<file path="src/rtl/grid_pkg.sv">
// Shared grid defaults and result-drain FSM encoding.
// Imported by the drain top and its row FIFO.
package grid_pkg;

  localparam int unsigned DEF_N            = 4;
  localparam int unsigned DEF_DATA_WIDTH   = 16;
  localparam int unsigned DEF_RESULT_WIDTH = 32;

  typedef enum logic [1:0] {
    ST_IDLE    = 2'd0,
    ST_COLLECT = 2'd1,
    ST_DRAIN   = 2'd2
  } drain_state_e;

endpackage

</file>
<file path="src/rtl/result_fifo.sv">
// Row FIFO for deskewed results; the MSB of each entry is the last-row tag.
// A push into a full FIFO is taken only when a pop happens in the same cycle.
module result_fifo #(
  parameter int unsigned WIDTH = 129,
  parameter int unsigned DEPTH = 8,
  localparam int unsigned AW   = $clog2(DEPTH),
  localparam int unsigned CW   = AW + 1
) (
  input  logic             clk,
  input  logic             reset,
  input  logic             push_i,
  input  logic [WIDTH-1:0] wdata_i,
  input  logic             pop_i,
  output logic [WIDTH-1:0] rdata_o,
  output logic [CW-1:0]    count_o,
  output logic             full_o,
  output logic             empty_o,
  output logic             accept_o
);

  logic [WIDTH-1:0] mem_q [DEPTH];
  logic [AW-1:0]    wr_ptr_q, rd_ptr_q;
  logic [CW-1:0]    cnt_q;
  logic             do_push, do_pop;

  assign empty_o  = (cnt_q == '0);
  assign full_o   = (cnt_q == CW'(DEPTH));
  assign do_pop   = pop_i && !empty_o;
  assign do_push  = push_i && (!full_o || do_pop);
  assign accept_o = do_push;
  assign count_o  = cnt_q;
  assign rdata_o  = mem_q[rd_ptr_q];

  always_ff @(posedge clk) begin
    if (do_push) mem_q[wr_ptr_q] <= wdata_i;
  end

  always_ff @(posedge clk) begin
    if (reset) begin
      wr_ptr_q <= '0;
      rd_ptr_q <= '0;
      cnt_q    <= '0;
    end else begin
      if (do_push) wr_ptr_q <= AW'(wr_ptr_q + 1'b1);
      if (do_pop)  rd_ptr_q <= AW'(rd_ptr_q + 1'b1);
      unique case ({do_push, do_pop})
        2'b10:   cnt_q <= CW'(cnt_q + 1'b1);
        2'b01:   cnt_q <= CW'(cnt_q - 1'b1);
        default: cnt_q <= cnt_q;
      endcase
    end
  end

endmodule

</file>
<file path="src/rtl/result_drain.sv">
// Deskews systolic bottom sums into whole rows, buffers a tile's rows
// and drains them over a valid/ready port with a last-row marker.
module result_drain
  import grid_pkg::*;
#(
  parameter int unsigned N             = DEF_N,
  parameter int unsigned RESULT_WIDTH  = DEF_RESULT_WIDTH,
  parameter int unsigned FIFO_DEPTH    = 8,
  parameter int unsigned ROW_CNT_WIDTH = 16
) (
  input  logic                      clk,
  input  logic                      reset,
  input  logic                      enable,
  input  logic [N*RESULT_WIDTH-1:0] sums_bottom,
  input  logic                      sums_valid,
  input  logic                      start,
  input  logic [ROW_CNT_WIDTH-1:0]  tile_rows,
  output logic [N*RESULT_WIDTH-1:0] out_row,
  output logic                      out_valid,
  input  logic                      out_ready,
  output logic                      out_last,
  output logic                      stall_req,
  output logic                      overflow,
  output logic                      busy
);

  localparam int unsigned RW = N * RESULT_WIDTH;
  localparam int unsigned CW = $clog2(FIFO_DEPTH) + 1;

  logic [RW-1:0] dsk_row;
  logic          dsk_vld;

  // Column j arrives j cycles late, so it gets N-1-j stages to line up.
  for (genvar j = 0; j < N; j++) begin : g_col
    localparam int unsigned D = N - 1 - j;
    if (D == 0) begin : g_pass
      assign dsk_row[j*RESULT_WIDTH +: RESULT_WIDTH] =
        sums_bottom[j*RESULT_WIDTH +: RESULT_WIDTH];
    end else begin : g_sh
      logic [RESULT_WIDTH-1:0] sh_q [D];
      always_ff @(posedge clk) begin
        if (reset) begin
          for (int k = 0; k < D; k++) sh_q[k] <= '0;
        end else if (enable) begin
          sh_q[0] <= sums_bottom[j*RESULT_WIDTH +: RESULT_WIDTH];
          for (int k = 1; k < D; k++) sh_q[k] <= sh_q[k-1];
        end
      end
      assign dsk_row[j*RESULT_WIDTH +: RESULT_WIDTH] = sh_q[D-1];
    end
  end

  if (N == 1) begin : g_vld_pass
    assign dsk_vld = sums_valid;
  end else begin : g_vld
    logic [N-2:0] vld_q;
    always_ff @(posedge clk) begin
      if (reset) begin
        vld_q <= '0;
      end else if (enable) begin
        vld_q[0] <= sums_valid;
        for (int k = 1; k < N - 1; k++) vld_q[k] <= vld_q[k-1];
      end
    end
    assign dsk_vld = vld_q[N-2];
  end

  drain_state_e             state_q, state_d;
  logic [ROW_CNT_WIDTH-1:0] rows_q, rows_d;
  logic [ROW_CNT_WIDTH-1:0] cap_q, cap_d;
  logic [ROW_CNT_WIDTH-1:0] pop_q, pop_d;
  logic                     ovf_q, ovf_d;

  logic          push_req, tag_last, accept;
  logic          f_full, f_empty, pop_fire;
  logic [RW:0]   f_head;
  logic [CW-1:0] f_count;

  assign push_req = (state_q == ST_COLLECT) && dsk_vld && enable;
  assign tag_last = (cap_q == rows_q - ROW_CNT_WIDTH'(1));
  assign pop_fire = !f_empty && out_ready;

  result_fifo #(
    .WIDTH (RW + 1),
    .DEPTH (FIFO_DEPTH)
  ) u_fifo (
    .clk      (clk),
    .reset    (reset),
    .push_i   (push_req),
    .wdata_i  ({tag_last, dsk_row}),
    .pop_i    (out_ready),
    .rdata_o  (f_head),
    .count_o  (f_count),
    .full_o   (f_full),
    .empty_o  (f_empty),
    .accept_o (accept)
  );

  always_comb begin
    state_d = state_q;
    rows_d  = rows_q;
    cap_d   = cap_q;
    pop_d   = pop_q;
    ovf_d   = ovf_q;
    if (pop_fire) pop_d = pop_q + ROW_CNT_WIDTH'(1);
    unique case (state_q)
      ST_IDLE: begin
        if (start && (tile_rows != '0)) begin
          state_d = ST_COLLECT;
          rows_d  = tile_rows;
          cap_d   = '0;
          pop_d   = '0;
        end
      end
      ST_COLLECT: begin
        if (push_req) begin
          cap_d = cap_q + ROW_CNT_WIDTH'(1);
          if (!accept) ovf_d = 1'b1;
          if (tag_last) state_d = ST_DRAIN;
        end
      end
      ST_DRAIN: begin
        // An empty FIFO here means the tagged row was dropped.
        if (f_empty || (pop_fire && f_head[RW])) state_d = ST_IDLE;
      end
      default: state_d = ST_IDLE;
    endcase
  end

  always_ff @(posedge clk) begin
    if (reset) begin
      state_q <= ST_IDLE;
      rows_q  <= '0;
      cap_q   <= '0;
      pop_q   <= '0;
      ovf_q   <= 1'b0;
    end else begin
      state_q <= state_d;
      rows_q  <= rows_d;
      cap_q   <= cap_d;
      pop_q   <= pop_d;
      ovf_q   <= ovf_d;
    end
  end

  assign out_valid = !f_empty;
  assign out_row   = f_empty ? '0 : f_head[RW-1:0];
  assign out_last  = !f_empty && f_head[RW];
  assign stall_req = (f_count >= CW'(FIFO_DEPTH - N));
  assign overflow  = ovf_q;
  assign busy      = (state_q != ST_IDLE);

endmodule
</file>
<file path="config.mk">
export PLATFORM = ihp-sg13g2
export DESIGN_NAME = result_drain
export DESIGN_NICKNAME = d
export VERILOG_FILES = /design/src/rtl/grid_pkg.sv /design/src/rtl/result_fifo.sv /design/src/rtl/result_drain.sv
export SDC_FILE = /design/constraint.sdc
export NUM_CORES = 1
export LEC_CHECK = 0
export BUFFER_PORTS_ARGS = -buffer_cell sg13g2_buf_2
export CORE_UTILIZATION = 33
export DETAILED_ROUTE_END_ITERATION = 10
export PLACE_DENSITY = 0.49
export RECOVER_POWER = 50
export SLEW_MARGIN = 5
export SYNTH_ARGS = -nofsm -noshare
export SYNTH_HDL_FRONTEND = slang
export SYNTH_SLANG_ARGS = --single-unit
</file>
<file path="constraint.sdc">
create_clock -name clk -period 3.7 [get_ports clk]
set_clock_uncertainty 0.05 [all_clocks]
set_input_delay 0.74 -clock clk [delete_from_list [all_inputs] [get_ports clk]]
set_output_delay 0.74 -clock clk [all_outputs]
set_load 0.02 [all_outputs]
</file>
==> results of run 1 <==
-- logic make-up (layout without fill, tap and decap cells) --
| group | after synthesis | in the layout |
|---|---|---|
| DFF | 1275 | 1275 |
| and+or+nand+nor | 842 | 842 |
| other | 1 | 1275 |
| muxes | 1288 | 1288 |
| AOI/OAI and AO/OA | 375 | 375 |
| xor gates and xnor gates | 30 | 30 |
| buffers and inverters | 488 | 1081 |
-- critical path, cell delays in order, from the launching register on --
cell,delay [ps]
dfrbpq_1,410
buf_2,270
buf_1,310
buf_1,250
mux4_1,130
nand2b_1,60
a21oi_1,180
buf_2,160
-- stage by stage --
| step | util | worst slack, ps |
|---|---|---|
| after floorplan | - | 1670 |
| after global placement | 0.367 | 709 |
| after detailed placement | 0.367 | 604 |
| after CTS | 0.397 | 506 |
| after global routing | 0.396 | 208 |
| final | 0.396 | 680 |
-- metal layers --
| metal | vias up | wire length (um) |
|---|---|---|
| Metal5 | - | 4 |
| Metal4 | 2 | 545 |
| Metal3 | 86 | 99100 |
| Metal2 | 15400 | 107000 |
| Metal1 | 18900 | - |
-- layout make-up --
type | count | area, um^2
inverters | 12 | 65.3
clock buffers | 210 | 9530
fillers | 19300 | 195000
tie cells | 1275 | 9250
multi-input cells | 2535 | 39400
flip-flops and latches | 1275 | 62500
repair buffers | 859 | 6900
-- registers in the layout (all words and copies together) (netlist names), named ones only --
signal / count
u_fifo.mem_q: 1032
g_col.g_sh.sh_q: 192
cap_q: 16
rows_q: 16
u_fifo.count_o: 4
g_vld.vld_q: 3
u_fifo.rd_ptr_q: 3
u_fifo.wr_ptr_q: 3
state_q: 2
overflow: 1
-- cell usage in the layout, fill, tap and decap left out --
cell,n
and2_1,10
nor2_2,1
xnor2_1,11
nand3b_1,4
mux4_1,258
or2_1,9
or3_1,5
nor2b_1,7
tiehi,1275
o21ai_1,16
a221oi_1,2
nand2b_1,328
buf_2,326
a21oi_1,352
nor4_2,1
dfrbpq_1,1275
buf_1,526
inv_1,12
nand4_1,7
buf_8,3
a22oi_1,4
buf_16,210
nor3_1,11
and4_1,1
xor2_1,19
buf_4,4
a21o_1,1
nand2_1,386
nor2_1,39
mux2_1,1030
nor4_1,9
and3_1,8
nand3_1,16
-- power groups by stage --
| stage | Combinational, mW | Clock, mW | Sequential [mW] |
|---|---|---|---|
| after floorplan | 0.468 | 0 | 19.0 |
| after global placement | 0.628 | 0 | 19.0 |
| after detailed placement | 0.628 | 0 | 19.0 |
| after CTS | 0.630 | 12.8 | 18.9 |
| after global routing | 0.726 | 13.3 | 18.9 |
| final | 0.631 | 12.6 | 18.9 |
-- path summary, 6_finish.rpt --
check                              end  slack (ps)  cells past startpoint
setup / recovery           out_row[82]         680                      7
hold reg to reg   u_fifo.mem_q[0][128]         230                      2
setup reg to reg   u_fifo.mem_q[0][76]         830                      8
hold / removal    u_fifo.mem_q[0][128]         230                      2
==> out/results.tsv, run 1 <==
metric	value	unit
status	complete, but fails checks	
violations	fanout limit	
grt_use_total	0.0719	
grt_use_metal4	0	
synth_compound_area_frac	0.0320	
yosysTopAreaCell	dfrbpq_1	
antenna_found_initial	0	
synthFlopType	dfrbpq_1	
grt_start_max_net_pins	17	
drv_slew	0	
cts_sinks	1275	
grt_pass1_vias	38700	
diodes	0	
postCtsSetupBuffers	0	
crit_type	reg -> out	
synth.area.mux_share	0.266	
finalHoldViolCount	0	
power_frac_comb	0.020	
setup_violations	0	
synth_top_cell_area_share	0.584	
route.detailed.drc	0	
use_metal2	0.162	
clk_latency	440	ps
die_y	604	um
tns	0	ps
syn_inst	4299	
timing.hold.ws	232	ps
leakage	12900	nW
top_usage_layer	Metal2	
synth-seq-area-share	0.584	
start_kind	flop	
p_total	32.1	mW
cts_max_level	5	
syn-cell-area	107000	um^2
die_w	604	um
cts_buffers	209	
synthTopCellsByCount	1275 x dfrbpq_1, 1030 x mux2_1, 386 x nand2_1	
clock.fmax	331	MHz
core-area	323000	um^2
use_metal3	0.128	
layout-drive-gt1-share	0.0884	
pwr-share-seq	0.588	
slew_headroom	0.755	
ctsResizeCount	0	
n_tap_cell	0	
worstPathArrival	2230	ps
drt_iter0_markers	1141	
instances_no_fill	6166	
fin_crit_sh	0.816	
rsz0062_at_grt	false	
synth-simple-area-share	0.0654	
synth_comb_area_leader	multiplexers	
cts_tree	built	
dpl.hpwl	153000	um
first_pass_iters	4	
routed_wl	206000	um
clk_path_buf_depth	4	
ys_ff_latch	1275	
hp-class	reg -> reg	
wl_per_cell	33.5	um
period_minus_slack	3020	ps
clk_pin_slew_worst_paths	30	ps
crit_fanout	8	
synth.area.top_cells	dfrbpq_1 58%, mux2_1 17%, mux4_1 9.2%	
synth.most_common_cell	dfrbpq_1	
power_density	252	nW/um^2
syn_to_final_growth	19.2	%
viasPerCell	5.58	
initial_core_util	0.332	
power.internal	27.3	mW
postLayoutCellArea	128000	um^2
grt_first_pass_wirelength	304000	um
synth-xor-area-share	0.00407	
power_switching	4.78	mW
fin_nets	6317	
placed_area	118000	um^2
syn_area_per_cell	24.9	um^2
hold_start	u_fifo.mem_q[0][128]	
cp.required	2910	ps
worstMarginPinSlew	614	ps
cts_hold_buf	0	
grt-ovfl-total	0	
gp_congestion	0.489	
placed_cells	5956	
ys_types	33	
rr_startpoint	state_q[0]	
maxCapViolCount	0	
io_buffers	282	
pwr-share-clk	0.392	
ios	283	
clockRootBuffer	buf_16	
vias	34400	
yosys_warnings	1	
worst_ir_drop_vdd	4280	uV
die_area	365000	um^2
drv_fanout	1	
ant_nets	0	
rows	150	
netSwitchingFraction	0.149	
critPathCaptureType	output port	
Note: power is estimated with default switching activity, not from simulation.
==> run 2: changes to the inputs <==
--- a/config.mk
+++ b/config.mk
@@ -8,7 +8,7 @@
 export BUFFER_PORTS_ARGS = -buffer_cell sg13g2_buf_2
 export CORE_UTILIZATION = 33
 export DETAILED_ROUTE_END_ITERATION = 10
-export PLACE_DENSITY = 0.49
+export PLACE_DENSITY = 0.51
 export RECOVER_POWER = 50
 export SLEW_MARGIN = 5
 export SYNTH_ARGS = -nofsm -noshare
==> constraint.sdc (replaced) <==
create_clock -name clk -period 2.47 [get_ports clk]
set_clock_uncertainty 0.05 [all_clocks]
set_input_delay 0.494 -clock clk [delete_from_list [all_inputs] [get_ports clk]]
set_output_delay 0.494 -clock clk [all_outputs]
set_load 0.02 [all_outputs]
==> run 2 against run 1 <==
The run still ends with fanout limit unresolved; non-clock buffer count grew 59; sequential power grew 50%; largest power group unchanged; clock power rose by 49%.
==> out/results.tsv, run 2 (same netlist as run 1, synthesis figures left out) <==
metric	value	unit	change
n_tap_cell	0		unchanged
clock.fmax	447	MHz	
syn_to_final_growth	21.0	%	
dpl.hpwl	152000	um	-1.2%
initial_core_util	0.332		unchanged
rows	150		unchanged
start_kind	flop		
worstMarginPinSlew	454	ps	-160 ps
instances_no_fill	6226		+0.97%
diodes	0		unchanged
mostFrequentLayoutCells	1275 x tiehi, 1270 x dfrbpq_1, 1030 x mux2_1		
fin_nets	6376		+0.93%
postLayoutCellArea	129000	um^2	+1.5%
final_common_cell	tiehi		
power_density	371	nW/um^2	+47%
use_metal2	0.155		-0.00672
routed_wl	202000	um	-1.9%
clk_latency	440	ps	about the same
hp-class	in -> reg		
setup_violations	0		unchanged
cp.required	1930	ps	-980 ps
use_metal3	0.128		+0.000602
r2r_cells	10		+2
crit_type	reg -> out		
layout-drive-gt1-share	0.119		+0.0306
grt_use_total	0.0706		-0.00129
violations	fanout limit		
core-area	323000	um^2	unchanged
wl_per_cell	32.5	um	-2.9%
die_w	604	um	unchanged
finalHoldViolCount	0		unchanged
reg.largest.list	u_fifo.mem_q: 1032 flops, g_col.g_sh.sh_q: 192 flops		
drv_fanout	1		unchanged
p_total	48.0	mW	+50%
clk_pin_slew_worst_paths	20	ps	about the same
first_pass_iters	5		+1
period_minus_slack	2240	ps	
fin_crit_sh	0.907		
tns	0	ps	unchanged
grt_start_max_net_pins	17		unchanged
clockRootBuffer	buf_16		
cts_max_level	5		unchanged
cts_tree	built		
largest_register_ffs	1032		unchanged
clk_path_buf_depth	4		unchanged
multiInputGateArea	39500	um^2	+0.24%
io_buffers	282		unchanged
top_register	u_fifo.mem_q		
cts_buffers	209		unchanged
grt_use_metal4	0.000268		+0.000268
crit_fanout	8		unchanged
top_usage_layer	Metal2		
die_area	365000	um^2	unchanged
grt_pass1_vias	39200		+1.2%
leakage	12900	nW	-0.17%
maxCapViolCount	0		unchanged
placed_area	119000	um^2	+0.82%
hold-path-cell-count	3		+1
cts_sinks	1275		unchanged
drv_slew	0		unchanged
worstPathArrival	1700	ps	-530 ps
critPathCaptureType	output port		
gp_congestion	0.503		+2.8%
status	complete, but fails checks		
rsz0062_at_grt	true		
grt_first_pass_wirelength	301000	um	-1.0%
final_core_util	0.401		+0.00589
vias	34800		+1.2%
drt_iter0_markers	1040		-8.9%
ant_nets	0		unchanged
worst_ir_drop_vdd	7190	uV	+68%
viasPerCell	5.59		+0.23%
ios	283		unchanged
die_y	604	um	unchanged
slew_headroom	0.819		+0.0638
route.detailed.drc	0		unchanged
antenna_found_initial	1		+1
fillerInstances	18900		-1.6%
placed_cells	5992		+0.60%
ff_latch_area	62500	um^2	about the same
grt-ovfl-total	0		unchanged
run 2: cell count changes in the layout (fill, tap and decap cells not counted), moves of 5 or more:
| cell | before | now |
|---|---|---|
| buf_1 | 526 | 404 |
| buf_2 | 326 | 403 |
| buf_8 | 3 | 54 |
| buf_4 | 4 | 51 |
| a21oi_1 | 352 | 341 |
| a21oi_2 | 0 | 11 |
| dfrbpq_1 | 1275 | 1270 |
| dfrbpq_2 | 0 | 5 |
| dlygate4sd3_1 | 0 | 5 |
run 2: stage by stage:
| stage | setup WS (ps) | hold WS [ps] |
|---|---|---|
| 2_1_floorplan | 683 | 212 |
| 3_3_place_gp | 260 | 222 |
| 3_5_place_dp | 265 | 229 |
| 4_1_cts | -0.440 | 0.827 |
| 5_1_grt | -35.8 | 6.05 |
| 6_report | 230 | 181 |
run 2: what timing repair did:
| item | CTS | global route |
|---|---|---|
| gates cloned | 0 | 0 |
| gates resized for setup | 59 | 61 |
| hold endpoints to repair | 5 | 0 |
| hold buffers | 5 | 0 |
| setup endpoints to repair | 117 | 101 |
| pin swaps | 1 | 1 |
| setup buffers | 11 | 9 |
run 2: where the power goes:
group | internal [mW] | switching, mW
sequential | 28.2 | 0.0751
combinational | 0.341 | 0.614
clock | 12.3 | 6.44
total | 40.9 | 7.13
run 2: area by class of cell:
class,count,area share
flip-flops and latches,1275,0.483
multi-input cells,2535,0.305
clock buffers,209,0.0732
tie cells,1275,0.0715
repair buffers,918,0.0674
inverters,12,0.000505
clock inverters,2,0.000126
run 2: worst max-delay path: stages (launching register included):
cell      delay [ps]
dfrbpq_2         200
nor4_2           150
buf_2            100
buf_1            100
buf_8            120
buf_8            110
buf_2            110
buf_2            140
a21oi_1           90
buf_2            130
run 2: path summary, 6_finish.rpt:
path	end	startpoint	slack, ps
setup / recovery	out_row[54]	u_fifo.count_o[2]	230
hold reg to reg	u_fifo.mem_q[2][128]	u_fifo.mem_q[2][128]	240
setup reg to reg	u_fifo.mem_q[0][96]	state_q[0]	240
hold / removal	g_col[1].g_sh.sh_q[0][13]	sums_bottom[45]	180
run 2: metal layers:
metal,vias up,wire length [um]
Metal5,-,0
Metal4,0,901
Metal3,133,99100
Metal2,15700,102000
Metal1,19000,-
==> run 3: changes to the inputs <==
--- a/config.mk
+++ b/config.mk
@@ -8,7 +8,7 @@
 export BUFFER_PORTS_ARGS = -buffer_cell sg13g2_buf_2
 export CORE_UTILIZATION = 33
 export DETAILED_ROUTE_END_ITERATION = 10
-export PLACE_DENSITY = 0.51
+export PLACE_DENSITY_LB_ADDON = 0.15
 export RECOVER_POWER = 50
 export SLEW_MARGIN = 5
 export SYNTH_ARGS = -nofsm -noshare
==> run 3 against run 2 <==
Maximum frequency increased by 1.0%; largest power group unchanged; the run still ends with fanout limit unresolved; setup slack improved by 22 ps; critical endpoint is now u_fifo.mem_q[3][88]; hold slack got worse by 2.3 ps; sequential share of layout area decreased by 0.13 points; register-to-register slack about the same; via count decreased by 0.17%; global-route usage increased by 0.14 points; clock-buffer cell count increased by 1; clock power about the same; critical path depth decreased by 1.
==> out/results.tsv, run 3 (same netlist as run 1, synthesis figures left out) <==
metric	value	unit	change
clk_pin_slew_worst_paths	30	ps	about the same
core-area	323000	um^2	unchanged
rr_startpoint	state_q[0]		
metal4_length	982	um	+9.0%
leakage	12900	nW	-0.17%
ant_nets	0		unchanged
status	complete, but fails checks		
ios	283		unchanged
cp_top_family	simple AND/OR/NAND/NOR gates		
rsz0062_at_grt	false		
period_minus_slack	2220	ps	-22.4 ps
worst_ir_drop_vdd	7490	uV	+4.3%
reg.largest.list	u_fifo.mem_q: 1032 flops, g_col.g_sh.sh_q: 192 flops		
r2r_cells	8		-2
hp-class	in -> reg		
final_common_cell	tiehi		
syn_to_final_growth	21.3	%	
drv_slew	0		unchanged
worstPathArrival	2490	ps	+790 ps
cts_buffers	209		unchanged
post-place-ws	-23.5	ps	-289 ps
first_pass_iters	4		-1
wl_per_cell	33.2	um	+2.2%
finalWorstSetupSlack	253	ps	+22.4 ps
n_tap_cell	0		unchanged
worstPathBufferInverterCount	2		-5
grt_use_total	0.0720		+0.00145
grt-ovfl-total	0		unchanged
clk_latency	440	ps	about the same
start_kind	flop		
vias	34800		-0.17%
rows	150		unchanged
worstPathCellList	nor2b_2, nand3_1, nor2_1, and3_1, and2_2, buf_1, buf_1, mux2_1		
clk_path_buf_depth	4		unchanged
cts_max_level	5		unchanged
die_area	365000	um^2	unchanged
gp_congestion	0.497		-1.1%
grt_first_pass_wirelength	305000	um	+1.3%
grt_start_max_net_pins	17		unchanged
drt_iter0_markers	1164		+12%
fillerInstances	19000		+0.090%
cts_sinks	1275		unchanged
initial_core_util	0.332		unchanged
mostFrequentLayoutCells	1275 x tiehi, 1271 x dfrbpq_1, 1030 x mux2_1		
grt_pass1_vias	38900		-0.66%
crit_start	state_q[0]		
largest_register_ffs	1032		unchanged
slowest_delay	270	ps	+70 ps
crit_type	reg -> reg		
routed_wl	206000	um	+1.7%
clock.fmax	451	MHz	+1.0%
layout-drive-gt1-share	0.119		+0.000234
crit_cells	8		-1
maxCapViolCount	0		unchanged
top_register	u_fifo.mem_q		
placed_cells	5970		-0.37%
route.detailed.drc	0		unchanged
hold_end	g_col[2].g_sh.sh_q[0][0]		
clockRootBuffer	buf_16		
r2r_slack	250	ps	about the same
finalHoldViolCount	0		unchanged
worstMarginPinSlew	422	ps	-31.9 ps
drv_fanout	1		unchanged
diodes	0		unchanged
routedLengthmetal2	106000	um	+3.8%
setup_violations	0		unchanged
slew_headroom	0.832		+0.0127
ff_latch_area	62500	um^2	about the same
io_buffers	282		unchanged
instances_no_fill	6197		-0.47%
viasPerCell	5.61		+0.30%
power_density	370	nW/um^2	-0.15%
cts_tree	built		
path_common_cell	buf_1		
die_y	604	um	unchanged
hold_start	sums_bottom[64]		
cp.required	2740	ps	+810 ps
wl_metal3	98500	um	-0.57%
hold-path-cell-count	3		unchanged
violations	fanout limit		
antenna_found_initial	1		unchanged
r2r_end	u_fifo.mem_q[3][88]		
crit_fanout	8		unchanged
dpl.hpwl	153000	um	+0.87%
fin_crit_sh	0.898		-0.00905
fin_nets	6347		-0.45%
crit_slowest_cell	buf_1		
die_w	604	um	unchanged
multiInputGateArea	39600	um^2	+0.42%
critPathCaptureType	flop		
[run 3: cell count changes in the layout (fill, tap and decap cells not counted), moves of 2 or more]
cell / before / now
buf_16: 210 / 216
dlygate4sd3_1: 5 / 15
buf_1: 404 / 400
buf_4: 51 / 55
buf_8: 54 / 63
a21oi_1: 341 / 307
a21oi_2: 11 / 45
nor4_1: 6 / 8
buf_2: 403 / 350
nor4_2: 4 / 2
[run 3: worst max path at each step]
stage | end | slack (ps)
2_1_floorplan | out_row[15] | 680
3_3_place_gp | u_fifo.mem_q[3][84] | -50
3_5_place_dp | u_fifo.mem_q[3][88] | -20
4_1_cts | out_row[107] | 6
5_1_grt | out_row[117] | 0.2
6_report | u_fifo.mem_q[3][88] | 250
[run 3: what timing repair did]
item	CTS	global route
cloned	0	0
pin swaps	1	1
endpoints found under the setup margin	129	121
resized for setup	96	78
hold buffers	14	1
setup buffers	1	0
hold endpoints to repair	14	1
[run 3: routing by layer]
metal   global-route usage  vias up  share of wire
Metal1                   -    18900              -
Metal4            0.000190        2         0.0048
Metal3               0.128      112           0.48
Metal5                   0        -       0.000058
Metal2               0.163    15700           0.52
[run 3: cell type report]
type,count,area share
flip-flops and latches,1275,0.481
multi-input cells,2535,0.305
clock buffers,210,0.0732
tie cells,1275,0.0713
repair buffers,889,0.0686
inverters,12,0.000503
clock inverters,1,0.0000559
[run 3: through the flow]
step | utilization | setup TNS [ps] | hold WS (ps) | total power, mW | cell area, um^2
after floorplan | - | 0 | 212 | 29.2 | 116000
after global placement | 0.370 | -1130 | 226 | 29.5 | 119000
after detailed placement | 0.370 | -294 | 229 | 29.5 | 119000
after CTS | 0.402 | 0 | 0.429 | 48.4 | 130000
after global routing | 0.403 | 0 | 2.02 | 49.3 | 130000
final | 0.403 | 0 | 179 | 48.1 | 130000
[run 3: power by group]
group | switching (mW) | internal, mW
Clock | 6.46 | 12.3
Combinational | 0.625 | 0.348
Sequential | 0.0723 | 28.2
[run 3: worst min-delay path, stage by stage]
cell	delay [ps]
buf_2	60
nand2_1	30
a21oi_1	50
